**src/rtl/ol_rx_mon.sv**
```systemverilog
// rtl/ol_rx_mon.sv - receive-side optical-link lock monitor and packet deframer
//
// Purpose: classifies each received 16-bit word, acquires/holds link lock from the
// idle stream, tracks far-end LIVE, strips SOP/EOP framing, verifies the XOR
// checksum and length of each packet and streams payload words downstream.
// The last data word of a packet is the checksum and is never emitted, so every
// word is held one cycle until the next one proves it is not the checksum.
//
// Ports:
//   clk          in   link word clock, rising edge
//   reset        in   synchronous, active-high
//   rx_data      in   received word, one per clk
//   rx_datak     in   K flags (bit0 low byte, bit1 high byte)
//   link_locked  out  lock acquired
//   remote_live  out  far-end LIVE from the most recent idle word
//   out_valid    out  payload word strobe
//   out_data     out  payload word
//   out_sop      out  first payload word of the packet (with out_valid)
//   pkt_done     out  1-cycle pulse when a packet closes (EOP or abort)
//   pkt_err      out  packet bad, qualified by pkt_done
//   err_count    out  invalid-word count, saturating
//   pkt_count    out  good-packet count, wrapping
module ol_rx_mon #(
  parameter int LOCK_CNT   = 16,
  parameter int UNLOCK_CNT = 4,
  parameter int MAX_LEN    = 256
) (
  input  logic        clk,
  input  logic        reset,
  input  logic [15:0] rx_data,
  input  logic [1:0]  rx_datak,
  output logic        link_locked,
  output logic        remote_live,
  output logic        out_valid,
  output logic [15:0] out_data,
  output logic        out_sop,
  output logic        pkt_done,
  output logic        pkt_err,
  output logic [15:0] err_count,
  output logic [15:0] pkt_count
);
  localparam int LCW = $clog2(LOCK_CNT + 1);
  localparam int ICW = $clog2(UNLOCK_CNT + 1);
  localparam int LNW = $clog2(MAX_LEN + 1);

  typedef enum logic [1:0] {ST_UNLOCKED, ST_LOCKED, ST_IN_PKT} state_e;
  typedef enum logic [2:0] {C_IDLE_NL, C_IDLE_L, C_SOP, C_EOP, C_DATA, C_INVALID} cls_e;

  state_e         state_q, state_d;
  cls_e           cls;
  logic           is_idle, start_pkt, abort_pkt;
  logic [LCW-1:0] lock_cnt_q, lock_cnt_d;
  logic [ICW-1:0] inv_cnt_q, inv_cnt_d;
  logic [LNW-1:0] len_q, len_d;
  logic [15:0]    xor_q, xor_d, hold_q, hold_d;
  logic           hold_valid_q, hold_valid_d;
  logic           sop_pend_q, sop_pend_d;
  logic           remote_live_q, remote_live_d;
  logic           out_valid_q, out_valid_d;
  logic [15:0]    out_data_q, out_data_d;
  logic           out_sop_q, out_sop_d;
  logic           pkt_done_q, pkt_done_d;
  logic           pkt_err_q, pkt_err_d;
  logic [15:0]    err_cnt_q, err_cnt_d;
  logic [15:0]    pkt_cnt_q, pkt_cnt_d;

  // 50BC with datak 00 is an idle, so idles are decoded before generic data.
  always_comb begin
    cls = C_INVALID;
    if (rx_data == 16'h50BC && rx_datak == 2'b11)      cls = C_IDLE_NL;
    else if (rx_data == 16'h50BC && rx_datak == 2'b00) cls = C_IDLE_L;
    else if (rx_data == 16'h55FB && rx_datak == 2'b01) cls = C_SOP;
    else if (rx_data == 16'hAAFD && rx_datak == 2'b01) cls = C_EOP;
    else if (rx_datak == 2'b00)                        cls = C_DATA;
  end

  assign is_idle = (cls == C_IDLE_NL) || (cls == C_IDLE_L);

  always_comb begin
    state_d       = state_q;
    lock_cnt_d    = lock_cnt_q;
    inv_cnt_d     = inv_cnt_q;
    len_d         = len_q;
    xor_d         = xor_q;
    hold_d        = hold_q;
    hold_valid_d  = hold_valid_q;
    sop_pend_d    = sop_pend_q;
    remote_live_d = remote_live_q;
    out_valid_d   = 1'b0;
    out_data_d    = out_data_q;
    out_sop_d     = 1'b0;
    pkt_done_d    = 1'b0;
    pkt_err_d     = 1'b0;
    err_cnt_d     = err_cnt_q;
    pkt_cnt_d     = pkt_cnt_q;
    start_pkt     = 1'b0;
    abort_pkt     = 1'b0;

    if (cls == C_INVALID && err_cnt_q != 16'hFFFF) err_cnt_d = err_cnt_q + 16'd1;

    case (state_q)
      ST_UNLOCKED: begin
        if (is_idle) begin
          if (lock_cnt_q == LCW'(LOCK_CNT - 1)) begin
            state_d    = ST_LOCKED;
            lock_cnt_d = '0;
            inv_cnt_d  = '0;
          end else begin
            lock_cnt_d = lock_cnt_q + 1'b1;
          end
        end else begin
          lock_cnt_d = '0;
        end
      end
      default: begin
        if (cls == C_INVALID) begin
          abort_pkt = (state_q == ST_IN_PKT);
          if (inv_cnt_q == ICW'(UNLOCK_CNT - 1)) begin
            state_d       = ST_UNLOCKED;
            inv_cnt_d     = '0;
            lock_cnt_d    = '0;
            remote_live_d = 1'b0;
          end else begin
            inv_cnt_d = inv_cnt_q + 1'b1;
            state_d   = ST_LOCKED;
          end
        end else begin
          inv_cnt_d = '0;
          if (is_idle) begin
            remote_live_d = (cls == C_IDLE_L);
            abort_pkt     = (state_q == ST_IN_PKT);
            state_d       = ST_LOCKED;
          end else if (cls == C_SOP) begin
            // An SOP inside a packet closes the old one as bad and restarts.
            abort_pkt = (state_q == ST_IN_PKT);
            start_pkt = 1'b1;
          end else if (state_q == ST_IN_PKT && cls == C_EOP) begin
            pkt_done_d = 1'b1;
            pkt_err_d  = (len_q < LNW'(2)) || (xor_q != 16'h0000);
            if (!pkt_err_d) pkt_cnt_d = pkt_cnt_q + 16'd1;
            state_d = ST_LOCKED;
          end else if (state_q == ST_IN_PKT && cls == C_DATA) begin
            if (len_q == LNW'(MAX_LEN)) begin
              abort_pkt = 1'b1;
              state_d   = ST_LOCKED;
            end else begin
              if (hold_valid_q) begin
                out_valid_d = 1'b1;
                out_data_d  = hold_q;
                out_sop_d   = sop_pend_q;
                sop_pend_d  = 1'b0;
              end
              hold_d       = rx_data;
              hold_valid_d = 1'b1;
              xor_d        = xor_q ^ rx_data;
              len_d        = len_q + 1'b1;
            end
          end
        end
      end
    endcase

    if (abort_pkt) begin
      pkt_done_d = 1'b1;
      pkt_err_d  = 1'b1;
    end
    if (start_pkt) begin
      state_d      = ST_IN_PKT;
      len_d        = '0;
      xor_d        = 16'h0000;
      hold_valid_d = 1'b0;
      sop_pend_d   = 1'b1;
    end
  end

  always_ff @(posedge clk) begin
    if (reset) begin
      state_q       <= ST_UNLOCKED;
      lock_cnt_q    <= '0;
      inv_cnt_q     <= '0;
      len_q         <= '0;
      xor_q         <= 16'h0000;
      hold_q        <= 16'h0000;
      hold_valid_q  <= 1'b0;
      sop_pend_q    <= 1'b0;
      remote_live_q <= 1'b0;
      out_valid_q   <= 1'b0;
      out_data_q    <= 16'h0000;
      out_sop_q     <= 1'b0;
      pkt_done_q    <= 1'b0;
      pkt_err_q     <= 1'b0;
      err_cnt_q     <= 16'h0000;
      pkt_cnt_q     <= 16'h0000;
    end else begin
      state_q       <= state_d;
      lock_cnt_q    <= lock_cnt_d;
      inv_cnt_q     <= inv_cnt_d;
      len_q         <= len_d;
      xor_q         <= xor_d;
      hold_q        <= hold_d;
      hold_valid_q  <= hold_valid_d;
      sop_pend_q    <= sop_pend_d;
      remote_live_q <= remote_live_d;
      out_valid_q   <= out_valid_d;
      out_data_q    <= out_data_d;
      out_sop_q     <= out_sop_d;
      pkt_done_q    <= pkt_done_d;
      pkt_err_q     <= pkt_err_d;
      err_cnt_q     <= err_cnt_d;
      pkt_cnt_q     <= pkt_cnt_d;
    end
  end

  assign link_locked = (state_q != ST_UNLOCKED);
  assign remote_live = remote_live_q;
  assign out_valid   = out_valid_q;
  assign out_data    = out_data_q;
  assign out_sop     = out_sop_q;
  assign pkt_done    = pkt_done_q;
  assign pkt_err     = pkt_err_q;
  assign err_count   = err_cnt_q;
  assign pkt_count   = pkt_cnt_q;
endmodule

```
**config.mk**
```make
export PLATFORM = asap7
export DESIGN_NAME = ol_rx_mon
export DESIGN_NICKNAME = d
export VERILOG_FILES = /design/src/rtl/ol_rx_mon.sv
export SDC_FILE = /design/constraint.sdc
export NUM_CORES = 1
export LEC_CHECK = 0
export ABC_CLOCK_PERIOD_IN_PS = 420
export BUFFER_PORTS_ARGS = -buffer_cell BUFx2_ASAP7_75t_R
export CAP_MARGIN = 20
export CORE_ASPECT_RATIO = 2
export CORE_MARGIN = 1
export CORE_UTILIZATION = 35
export CORNER = BC
export CTS_CLUSTER_DIAMETER = 10
export DETAILED_ROUTE_END_ITERATION = 6
export HOLD_SLACK_MARGIN = 2.0
export PLACE_DENSITY_LB_ADDON = 0.3
export RECOVER_POWER = 50
export SYNTH_ARGS = -nofsm -noshare
export SYNTH_HDL_FRONTEND = slang
export SYNTH_SLANG_ARGS = --single-unit
```
**constraint.sdc**
```tcl
# times in ps, capacitances in fF
create_clock -name clk -period 420 [get_ports clk]
set_clock_uncertainty 15 [all_clocks]
set_input_delay 42 -clock clk [delete_from_list [all_inputs] [get_ports clk]]
set_output_delay 42 -clock clk [all_outputs]
set_load 5 [all_outputs]
```
==> results of run 1 <==
[through the flow]
step	instances	hold slack (ps)	setup slack, ps	power (uW)	area (um^2)
4_1_cts	818	5.985	110.0	679.5	86.26
3_3_place_gp	786	23.59	100.2	421.8	82.81
5_1_grt	818	4.809	102.8	689.7	86.17
6_report	818	7.865	110.6	673.2	86.17
3_5_place_dp	786	23.71	96.90	422.0	82.81
2_1_floorplan	582	22.15	131.1	412.7	74.53
[power by group]
part / total (uW) / internal [uW] / switching (uW)
Sequential: 380 / 378 / 1.30
Combinational: 29.7 / 10.9 / 18.8
Clock: 264 / 124 / 140
Total: 673 / 514 / 160
[synth_stat cells, types with 11 or more instances]
master,count
INVx1,83
BUFx2,25
AOI21x1,12
OR3x1,24
AND3x1,41
DFFHQNx1,106
OR4x1,19
NAND2x1,56
XNOR2x2,26
AND2x2,39
OA211x2,38
AO21x1,11
AND4x1,12
NOR2x1,20
OAI21x1,26
OR2x2,12
[layer usage]
layer	vias to the layer above	routed length (um)
M1	2117	-
M2	2708	543
M3	200	660
M4	39	98
M5	0	41
M6	0	0
M7	-	0
[logic make-up after synthesis]
kind of cell           count (synthesis)
XOR/XNOR                              26
buffers and inverters                109
flip-flops                           106
AO/OA/AOI/OAI                        100
AND/OR/NAND/NOR                      241
[worst max-delay path: cells and delay by family (launching register included)]
kind             cells  cell delay (ps)
and+or+nand+nor      7              233
DFF                  1               50
[how the worst max path moves through the flow]
stage                                   start                         end  cells past startpoint
finish              pkt_count[0]$_SDFFE_PP0P_  pkt_count[12]$_SDFFE_PP0P_                      7
global route        pkt_count[0]$_SDFFE_PP0P_   pkt_count[9]$_SDFFE_PP0P_                      7
CTS                 pkt_count[0]$_SDFFE_PP0P_   pkt_count[9]$_SDFFE_PP0P_                      7
detailed placement                      reset       len_q[2]$_SDFFE_PP0P_                      4
global placement                        reset       len_q[2]$_SDFFE_PP0P_                      4
floorplan           pkt_count[0]$_SDFFE_PP0P_  pkt_count[10]$_SDFFE_PP0P_                      8
[registers in the layout (all words and copies together), names as in the netlist]
signal        cells
out_data         16
inv_cnt_q         3
state_q           2
pkt_count        16
remote_live       1
xor_q            16
out_sop           1
hold_valid_q      1
lock_cnt_q        5
err_count        16
hold_q           16
pkt_done          1
pkt_err           1
len_q             9
sop_pend_q        1
out_valid         1
[final cells by class]
type                            count  area, um^2
Sequential cell                   106       30.91
Fill cell                        1053       124.4
Tap cell                          152       4.432
Inverter                           83       3.630
Multi-Input combinational cell    367       38.02
Clock buffer                       11       1.793
Clock inverter                      5      0.4811
Timing Repair Buffer               94       6.896
==> summary.txt, run 1 <==
Adder-Cell Fraction of Synth Area -> 0
origin of the critical flop-to-flop path -> pkt_count[0]$_SDFFE_PP0P_
CTS tree -> done
GRT M2 Usage -> 0.1329
first-pass GRT wire length -> 2.208 mm
die area -> 278.8 um^2
CP startpoint kind -> register
HP Start -> rx_data[7]
Via density -> 6.191
ANT nets after route -> 0
commonest non-fill, non-tap cells in the layout -> DFFHQNx1, BUFx2, INVx1
H-tree depth -> 3
sequential element share of the synthesized area -> 0.4147
VDD IR max -> 3.064 mV
number of global-route vias before repair -> 4820
fin. max-slew vios -> 0
Crit path largest cell delay -> 56 ps
Least-Margin Pin Slew -> 148.9 ps
Reg2Reg Capture Point -> pkt_count[12]$_SDFFE_PP0P_
post-synth top area share -> 0.4147
CTS sink count -> 106
DR iter-0 viols -> 116
chip width -> 12.32 um
final count of negative-setup-slack endpoints -> 0
Setup CP Type -> register to register
largest cells by area after synthesis -> DFFHQNx1, NAND2x1, OA211x2, XNOR2x2, INVx1
area growth from synthesis to layout -> 15.61%
Ant. Diodes -> 0
mean post-synth cell area -> 0.1281 um^2
largest net degree at the start of global routing -> 37
status -> finished, final reports clean
DR vias -> 5064
largest family of logic cells by synthesized area -> simple AND/OR/NAND/NOR gates
Leak -> 0.05530 uW
Clock transition at path regs -> 25 ps
distinct cell type count after synthesis -> 29
sink of the worst hold path -> hold_q[7]$_SDFFE_PP0P_
DP Wirelength -> 972.4 um
Initial Utilization -> 0.3540
YS warnings -> 1
worst reg-to-reg path cell count -> 7
nets@finish -> 681
CTS Hold Buffers Added -> 16
GRT M3 Usage -> 0.1205
cts repair resizes -> 0
synthesized area -> 74.53 um^2
# Post-CTS Setup Buffers -> 0
Clock Latency Late Sink -> 52 ps
IO Pins -> 74
Num CTS Buffers -> 9
core footprint -> 210.5 um^2
PortBufs -> 73
total wire length -> 1.344 mm
fin crit share -> 0.7368
Final Hold Viols -> 0
routability cong. -> 0.5324
final setup TNS -> 0 ps
global route hottest layer -> M2
leading area contributor after synthesis -> DFFHQNx1
Worst setup EP type -> register
GRT Total Usage -> 0.05957
clk buf depth -> 2
commonest non-fill, non-tap cell in the layout -> DFFHQNx1
worst min path class -> input pin to register
Worst slew margin -> 0.5346
final core area utilization -> 0.4093
WHS Path Cells -> 3
share of post-route cells with drive strength above 1 -> 0.3514
Tmin final -> 309.4 ps
Chip Height -> 22.64 um
#FFs+latches synth -> 106
Cell Pwr Density -> 7813 nW/um^2
CTS root buf -> BUFx4
Mapped Cells -> 582
cells along the critical path -> OR3x2, OR2x2, OR5x1, OR5x1, OR4x1, OR4x1, NAND2x1
worst reg2reg setup slack -> 111 ps
CP arrival -> 339 ps
grt M4 use -> 0.01647
xor/xnor share of the synthesized area -> 0.05595
CP max FO -> 12
CP Data Required Time -> 449 ps
maximum clock frequency -> 3232 MHz
drt first pass iters -> 4
fraction of registers with async set/reset -> 0
Remaining DRCs -> 0
RSZ-0062 raised after global routing -> no
DR WL/cell -> 1.643 um
simple-gate share of the synthesized area -> 0.3005
Std-Cell Rows -> 76
Compound-Gate Fraction of Synth Area -> 0.1538
MaxCap Viol Count -> 0
grt ovf -> 0
CP max stage cell -> OR4x1
Primary FF master, synth -> DFFHQNx1
syn nets -> 602
No activity file was read; power rests on OpenSTA's default activity.
==> run 2, diff against run 1 <==
--- a/config.mk
+++ b/config.mk
@@ -5,7 +5,7 @@
 export SDC_FILE = /design/constraint.sdc
 export NUM_CORES = 1
 export LEC_CHECK = 0
-export ABC_CLOCK_PERIOD_IN_PS = 420
+export ABC_CLOCK_PERIOD_IN_PS = 310
 export BUFFER_PORTS_ARGS = -buffer_cell BUFx2_ASAP7_75t_R
 export CAP_MARGIN = 20
 export CORE_ASPECT_RATIO = 2
==> constraint.sdc (replaced) <==
# times in ps, capacitances in fF
create_clock -name clk -period 310 [get_ports clk]
set_clock_uncertainty 15 [all_clocks]
set_input_delay 31 -clock clk [delete_from_list [all_inputs] [get_ports clk]]
set_output_delay 31 -clock clk [all_outputs]
set_load 5 [all_outputs]
==> run 2 against run 1 <==
Final cell count is 3.1% higher. Clock power increased by 35%. Total power rose by 36%. Critical endpoint unchanged. Highest routed layer unchanged. Largest cell class unchanged. Flip-flop and latch count did not move. Maximum frequency rose by 7.2%. Cell area up 2.4%.
==> summary.txt, run 2 (synthesized netlist as in run 1, its figures left out) <==
status -> finished, final reports clean
final count of negative-setup-slack endpoints -> 0
Leak -> 0.05727 uW
routed wl M3 -> 674 um
worst min path class -> input pin to register
cts repair resizes -> 0
commonest non-fill, non-tap cells in the layout -> BUFx2, DFFHQNx1, INVx1
H-tree depth -> 3
Via density -> 6.113
fin. max-slew vios -> 0
Chip Height -> 22.64 um
Clock transition at path regs -> 24 ps
Setup CP Type -> register to register
Cell Pwr Density -> 10400 nW/um^2
CP startpoint kind -> register
CTS tree -> done
Clock Latency Late Sink -> 51 ps
fin crit share -> 0.9311
M2 Wirelength -> 542 um
CTS sink count -> 106
core footprint -> 210.5 um^2
CTS root buf -> BUFx4
Least-Margin Pin Slew -> 80.48 ps
first-pass GRT wire length -> 2.253 mm
total wire length -> 1.361 mm
IO Pins -> 74
Worst setup EP type -> register
Num CTS Buffers -> 9
final setup TNS -> 0 ps
Ant. Diodes -> 0
maximum clock frequency -> 3465 MHz
CP max FO -> 12
Tmin final -> 288.6 ps
die area -> 278.8 um^2
chip width -> 12.32 um
drt first pass iters -> 4
DR vias -> 5153
clk buf depth -> 2
DR WL/cell -> 1.614 um
GRT Total Usage -> 0.06060
PortBufs -> 73
DR iter-0 viols -> 108
Worst slew margin -> 0.7485
minimum hold slack -> 2.725 ps
commonest non-fill, non-tap cell in the layout -> BUFx2
CP arrival -> 317 ps
number of global-route vias before repair -> 4879
Initial Utilization -> 0.3540
share of post-route cells with drive strength above 1 -> 0.3748
DP Wirelength -> 997 um
Std-Cell Rows -> 76
area growth from synthesis to layout -> 18.43%
nets@finish -> 706
M4 wire len -> 104 um
MaxCap Viol Count -> 0
routability cong. -> 0.5387
ANT nets after route -> 0
CP Data Required Time -> 339 ps
Remaining DRCs -> 0
grt ovf -> 0
VDD IR max -> 5.604 mV
Final Hold Viols -> 0
RSZ-0062 raised after global routing -> no
largest net degree at the start of global routing -> 51
worst reg-to-reg path cell count -> 8
WHS Path Cells -> 4
==> run 2: power breakdown <==
part           internal (uW)  switching [uW]  leakage, uW
Combinational           19.4            27.6       0.0378
Sequential               513            1.12       0.0175
Clock                    168             189      0.00197
==> run 2: path summary, 6_finish.rpt <==
kind	end	startpoint	slack, ps
worst max-delay path	pkt_count[12]$_SDFFE_PP0P_	pkt_count[1]$_SDFFE_PP0P_	21
worst min-delay path	pkt_count[14]$_SDFFE_PP0P_	reset	3
worst max register to register	pkt_count[12]$_SDFFE_PP0P_	pkt_count[1]$_SDFFE_PP0P_	21
worst min register to register	err_count[15]$_SDFFE_PP0P_	err_count[15]$_SDFFE_PP0P_	25
==> run 2: final cells by class <==
cell class	count	area [um^2]
Clock buffer	12	1.823
Clock inverter	4	0.4520
Fill cell	1100	122.3
Inverter	83	3.630
Multi-Input combinational cell	367	38.02
Sequential cell	106	30.91
Tap cell	152	4.432
Timing Repair Buffer	119	8.996
==> run 2: worst max-delay path, cell delays in order, from the launching register on <==
cell and delay (ps):
DFFHQNx1 47, OR3x2 32, OR2x2 22, OR5x1 41, OR5x1 34, OR4x1 28, BUFx3 23, OR4x1 30
NAND2x1 9
==> run 2: per-stage QoR <==
step	utilization	std cells	power, uW	instance area [um^2]	worst slack (ps)
3_3_place_gp	0.3976	795	573.7	83.72	19.56
5_1_grt	0.4193	843	940.9	88.27	13.73
2_1_floorplan	-	582	559.1	74.53	21.10
4_1_cts	0.4195	843	924.4	88.33	20.87
3_5_place_dp	0.3976	795	573.8	83.72	18.34
6_report	0.4193	843	918.0	88.27	21.37
==> run 2: timing repair <==
action	4_1_cts	5_1_grt
endpoints found under the setup margin	0	0
setup buffers	0	0
endpoints found under the hold margin	16	0
hold buffers	32	0
==> run 2: routing by layer <==
layer | global-route usage | vias to the layer above | part of all wire
M4 | 0.01864 | 37 | 0.076
M2 | 0.1346 | 2754 | 0.40
M7 | 0 | - | 0
M1 | - | 2167 | -
M5 | 0.01804 | 0 | 0.029
M3 | 0.1240 | 195 | 0.50
M6 | 0 | 0 | 0
==> run 3, diff against run 2 <==
--- a/config.mk
+++ b/config.mk
@@ -16,7 +16,7 @@
 export DETAILED_ROUTE_END_ITERATION = 6
 export HOLD_SLACK_MARGIN = 2.0
 export PLACE_DENSITY_LB_ADDON = 0.3
-export RECOVER_POWER = 50
+export RECOVER_POWER = 100
 export SYNTH_ARGS = -nofsm -noshare
 export SYNTH_HDL_FRONTEND = slang
 export SYNTH_SLANG_ARGS = --single-unit
==> run 3 against run 2 <==
Non-clock buffer count unchanged. Critical path depth unchanged. Wire length about the same. Total power about the same. Maximum frequency decreased by 2.1%. Die area unchanged. Worst setup slack got worse by 6.3 ps. Flip-flop and latch count unchanged. Core utilization decreased by 0.097 points. Largest power group unchanged. Highest routed layer unchanged.
==> summary.txt, run 3 (synthesized netlist as in run 1, its figures left out) <==
Via density -> 6.096
grt ovf -> 0
Initial Utilization -> 0.3540
Tmin final -> 294.9 ps
commonest non-fill, non-tap cell in the layout -> BUFx2
PortBufs -> 73
Num CTS Buffers -> 9
routability cong. -> 0.5387
IO Pins -> 74
largest net degree at the start of global routing -> 51
drt first pass iters -> 4
CP arrival -> 325 ps
RSZ-0062 raised after global routing -> no
chip width -> 12.32 um
Crit path largest cell delay -> 48 ps
die area -> 278.8 um^2
clk buf depth -> 2
setup slack after layout -> 15.09 ps
CP max stage cell -> DFFHQNx1
fin crit share -> 0.9513
core footprint -> 210.5 um^2
H-tree depth -> 3
number of global-route vias before repair -> 4879
GRT Total Usage -> 0.06060
DR WL/cell -> 1.613 um
status -> finished, final reports clean
Chip Height -> 22.64 um
Worst setup EP type -> register
cells along the critical path -> OR3x2, OR2x2, OR5x1, OR5x1, OR4x1, BUFx2, OR4x1, NAND2x1
Cell Pwr Density -> 10420 nW/um^2
M4 wire len -> 103 um
DR iter-0 viols -> 96
Setup CP Type -> register to register
DP Worst Slack -> 18.34 ps
Worst slew margin -> 0.6840
first-pass GRT wire length -> 2.253 mm
maximum clock frequency -> 3391 MHz
Non-Filler Instances -> 843
fin. max-slew vios -> 0
DR vias -> 5139
total wire length -> 1.360 mm
Final Hold Viols -> 0
# Post-CTS Setup Buffers -> 0
CP max FO -> 12
Clock Latency Late Sink -> 51 ps
ANT nets after route -> 0
nets@finish -> 706
commonest non-fill, non-tap cells in the layout -> BUFx2, DFFHQNx1, INVx1
area growth from synthesis to layout -> 18.15%
placed cells -> 795
WHS Path Cells -> 4
Leak -> 0.05673 uW
Remaining DRCs -> 0
Least-Margin Pin Slew -> 101.1 ps
Std-Cell Rows -> 76
CTS root buf -> BUFx4
final core area utilization -> 0.4183
VDD IR max -> 5.603 mV
routed wl M3 -> 671 um
worst reg-to-reg path cell count -> 8
final setup TNS -> 0 ps
Ant. Diodes -> 0
worst min path class -> input pin to register
final count of negative-setup-slack endpoints -> 0
CP startpoint kind -> register
DR top layer -> M5
CTS sink count -> 106
M2 Wirelength -> 545 um
MaxCap Viol Count -> 0
share of post-route cells with drive strength above 1 -> 0.3748
CP Data Required Time -> 340 ps
DP Wirelength -> 997 um
CTS tree -> done
Clock transition at path regs -> 24 ps
run 3: cell count changes in the layout (fill, tap and decap cells not counted):
| cell | delta |
|---|---|
| BUFx2 | +6 |
| BUFx3 | -4 |
| BUFx6f | -2 |
run 3: cell type report:
cell class	count	area, um^2
multi-input cells	367	38.02
well taps	152	4.432
flip-flops and latches	106	30.91
fillers	1103	122.5
inverters	83	3.630
repair buffers	119	8.792
clock inverters	4	0.4520
clock buffers	12	1.823
run 3: routing by layer:
layer,up-vias,global-route usage
M1,2167,-
M2,2756,0.1346
M3,177,0.1240
M4,39,0.01864
M5,0,0.01804
M6,0,0
M7,-,0
run 3: power by group:
part / switching, uW / internal, uW
sequential: 1.12 / 513
clock: 189 / 168
combinational: 27.6 / 19.4
run 3: what timing repair did:
action	in CTS	in global routing
resized for setup	0	0
hold endpoints to repair	16	0
hold buffers	32	0
run 3: per-stage QoR:
| stage | total power (uW) | hold slack, ps | area (um^2) |
|---|---|---|---|
| 2_1_floorplan | 559.1 | 22.15 | 74.53 |
| 3_3_place_gp | 573.7 | 23.53 | 83.72 |
| 3_5_place_dp | 573.8 | 23.63 | 83.72 |
| 4_1_cts | 924.4 | 2.208 | 88.33 |
| 5_1_grt | 940.9 | 3.399 | 88.06 |
| 6_report | 918.0 | 3.246 | 88.06 |
run 3: final timing paths:
kind | startpoint | to | slack, ps
worst min-delay path | reset | pkt_count[14]$_SDFFE_PP0P_ | 3
worst max register to register | pkt_count[1]$_SDFFE_PP0P_ | pkt_count[10]$_SDFFE_PP0P_ | 15
worst min register to register | err_count[15]$_SDFFE_PP0P_ | err_count[15]$_SDFFE_PP0P_ | 25
worst max-delay path | pkt_count[1]$_SDFFE_PP0P_ | pkt_count[10]$_SDFFE_PP0P_ | 15
run 3: critical path, delay by kind of cell (launching register included):
| family | cells | cell delay (ps) |
|---|---|---|
| flops | 1 | 48 |
| buf+inv | 1 | 28 |
| simple gates | 7 | 196 |
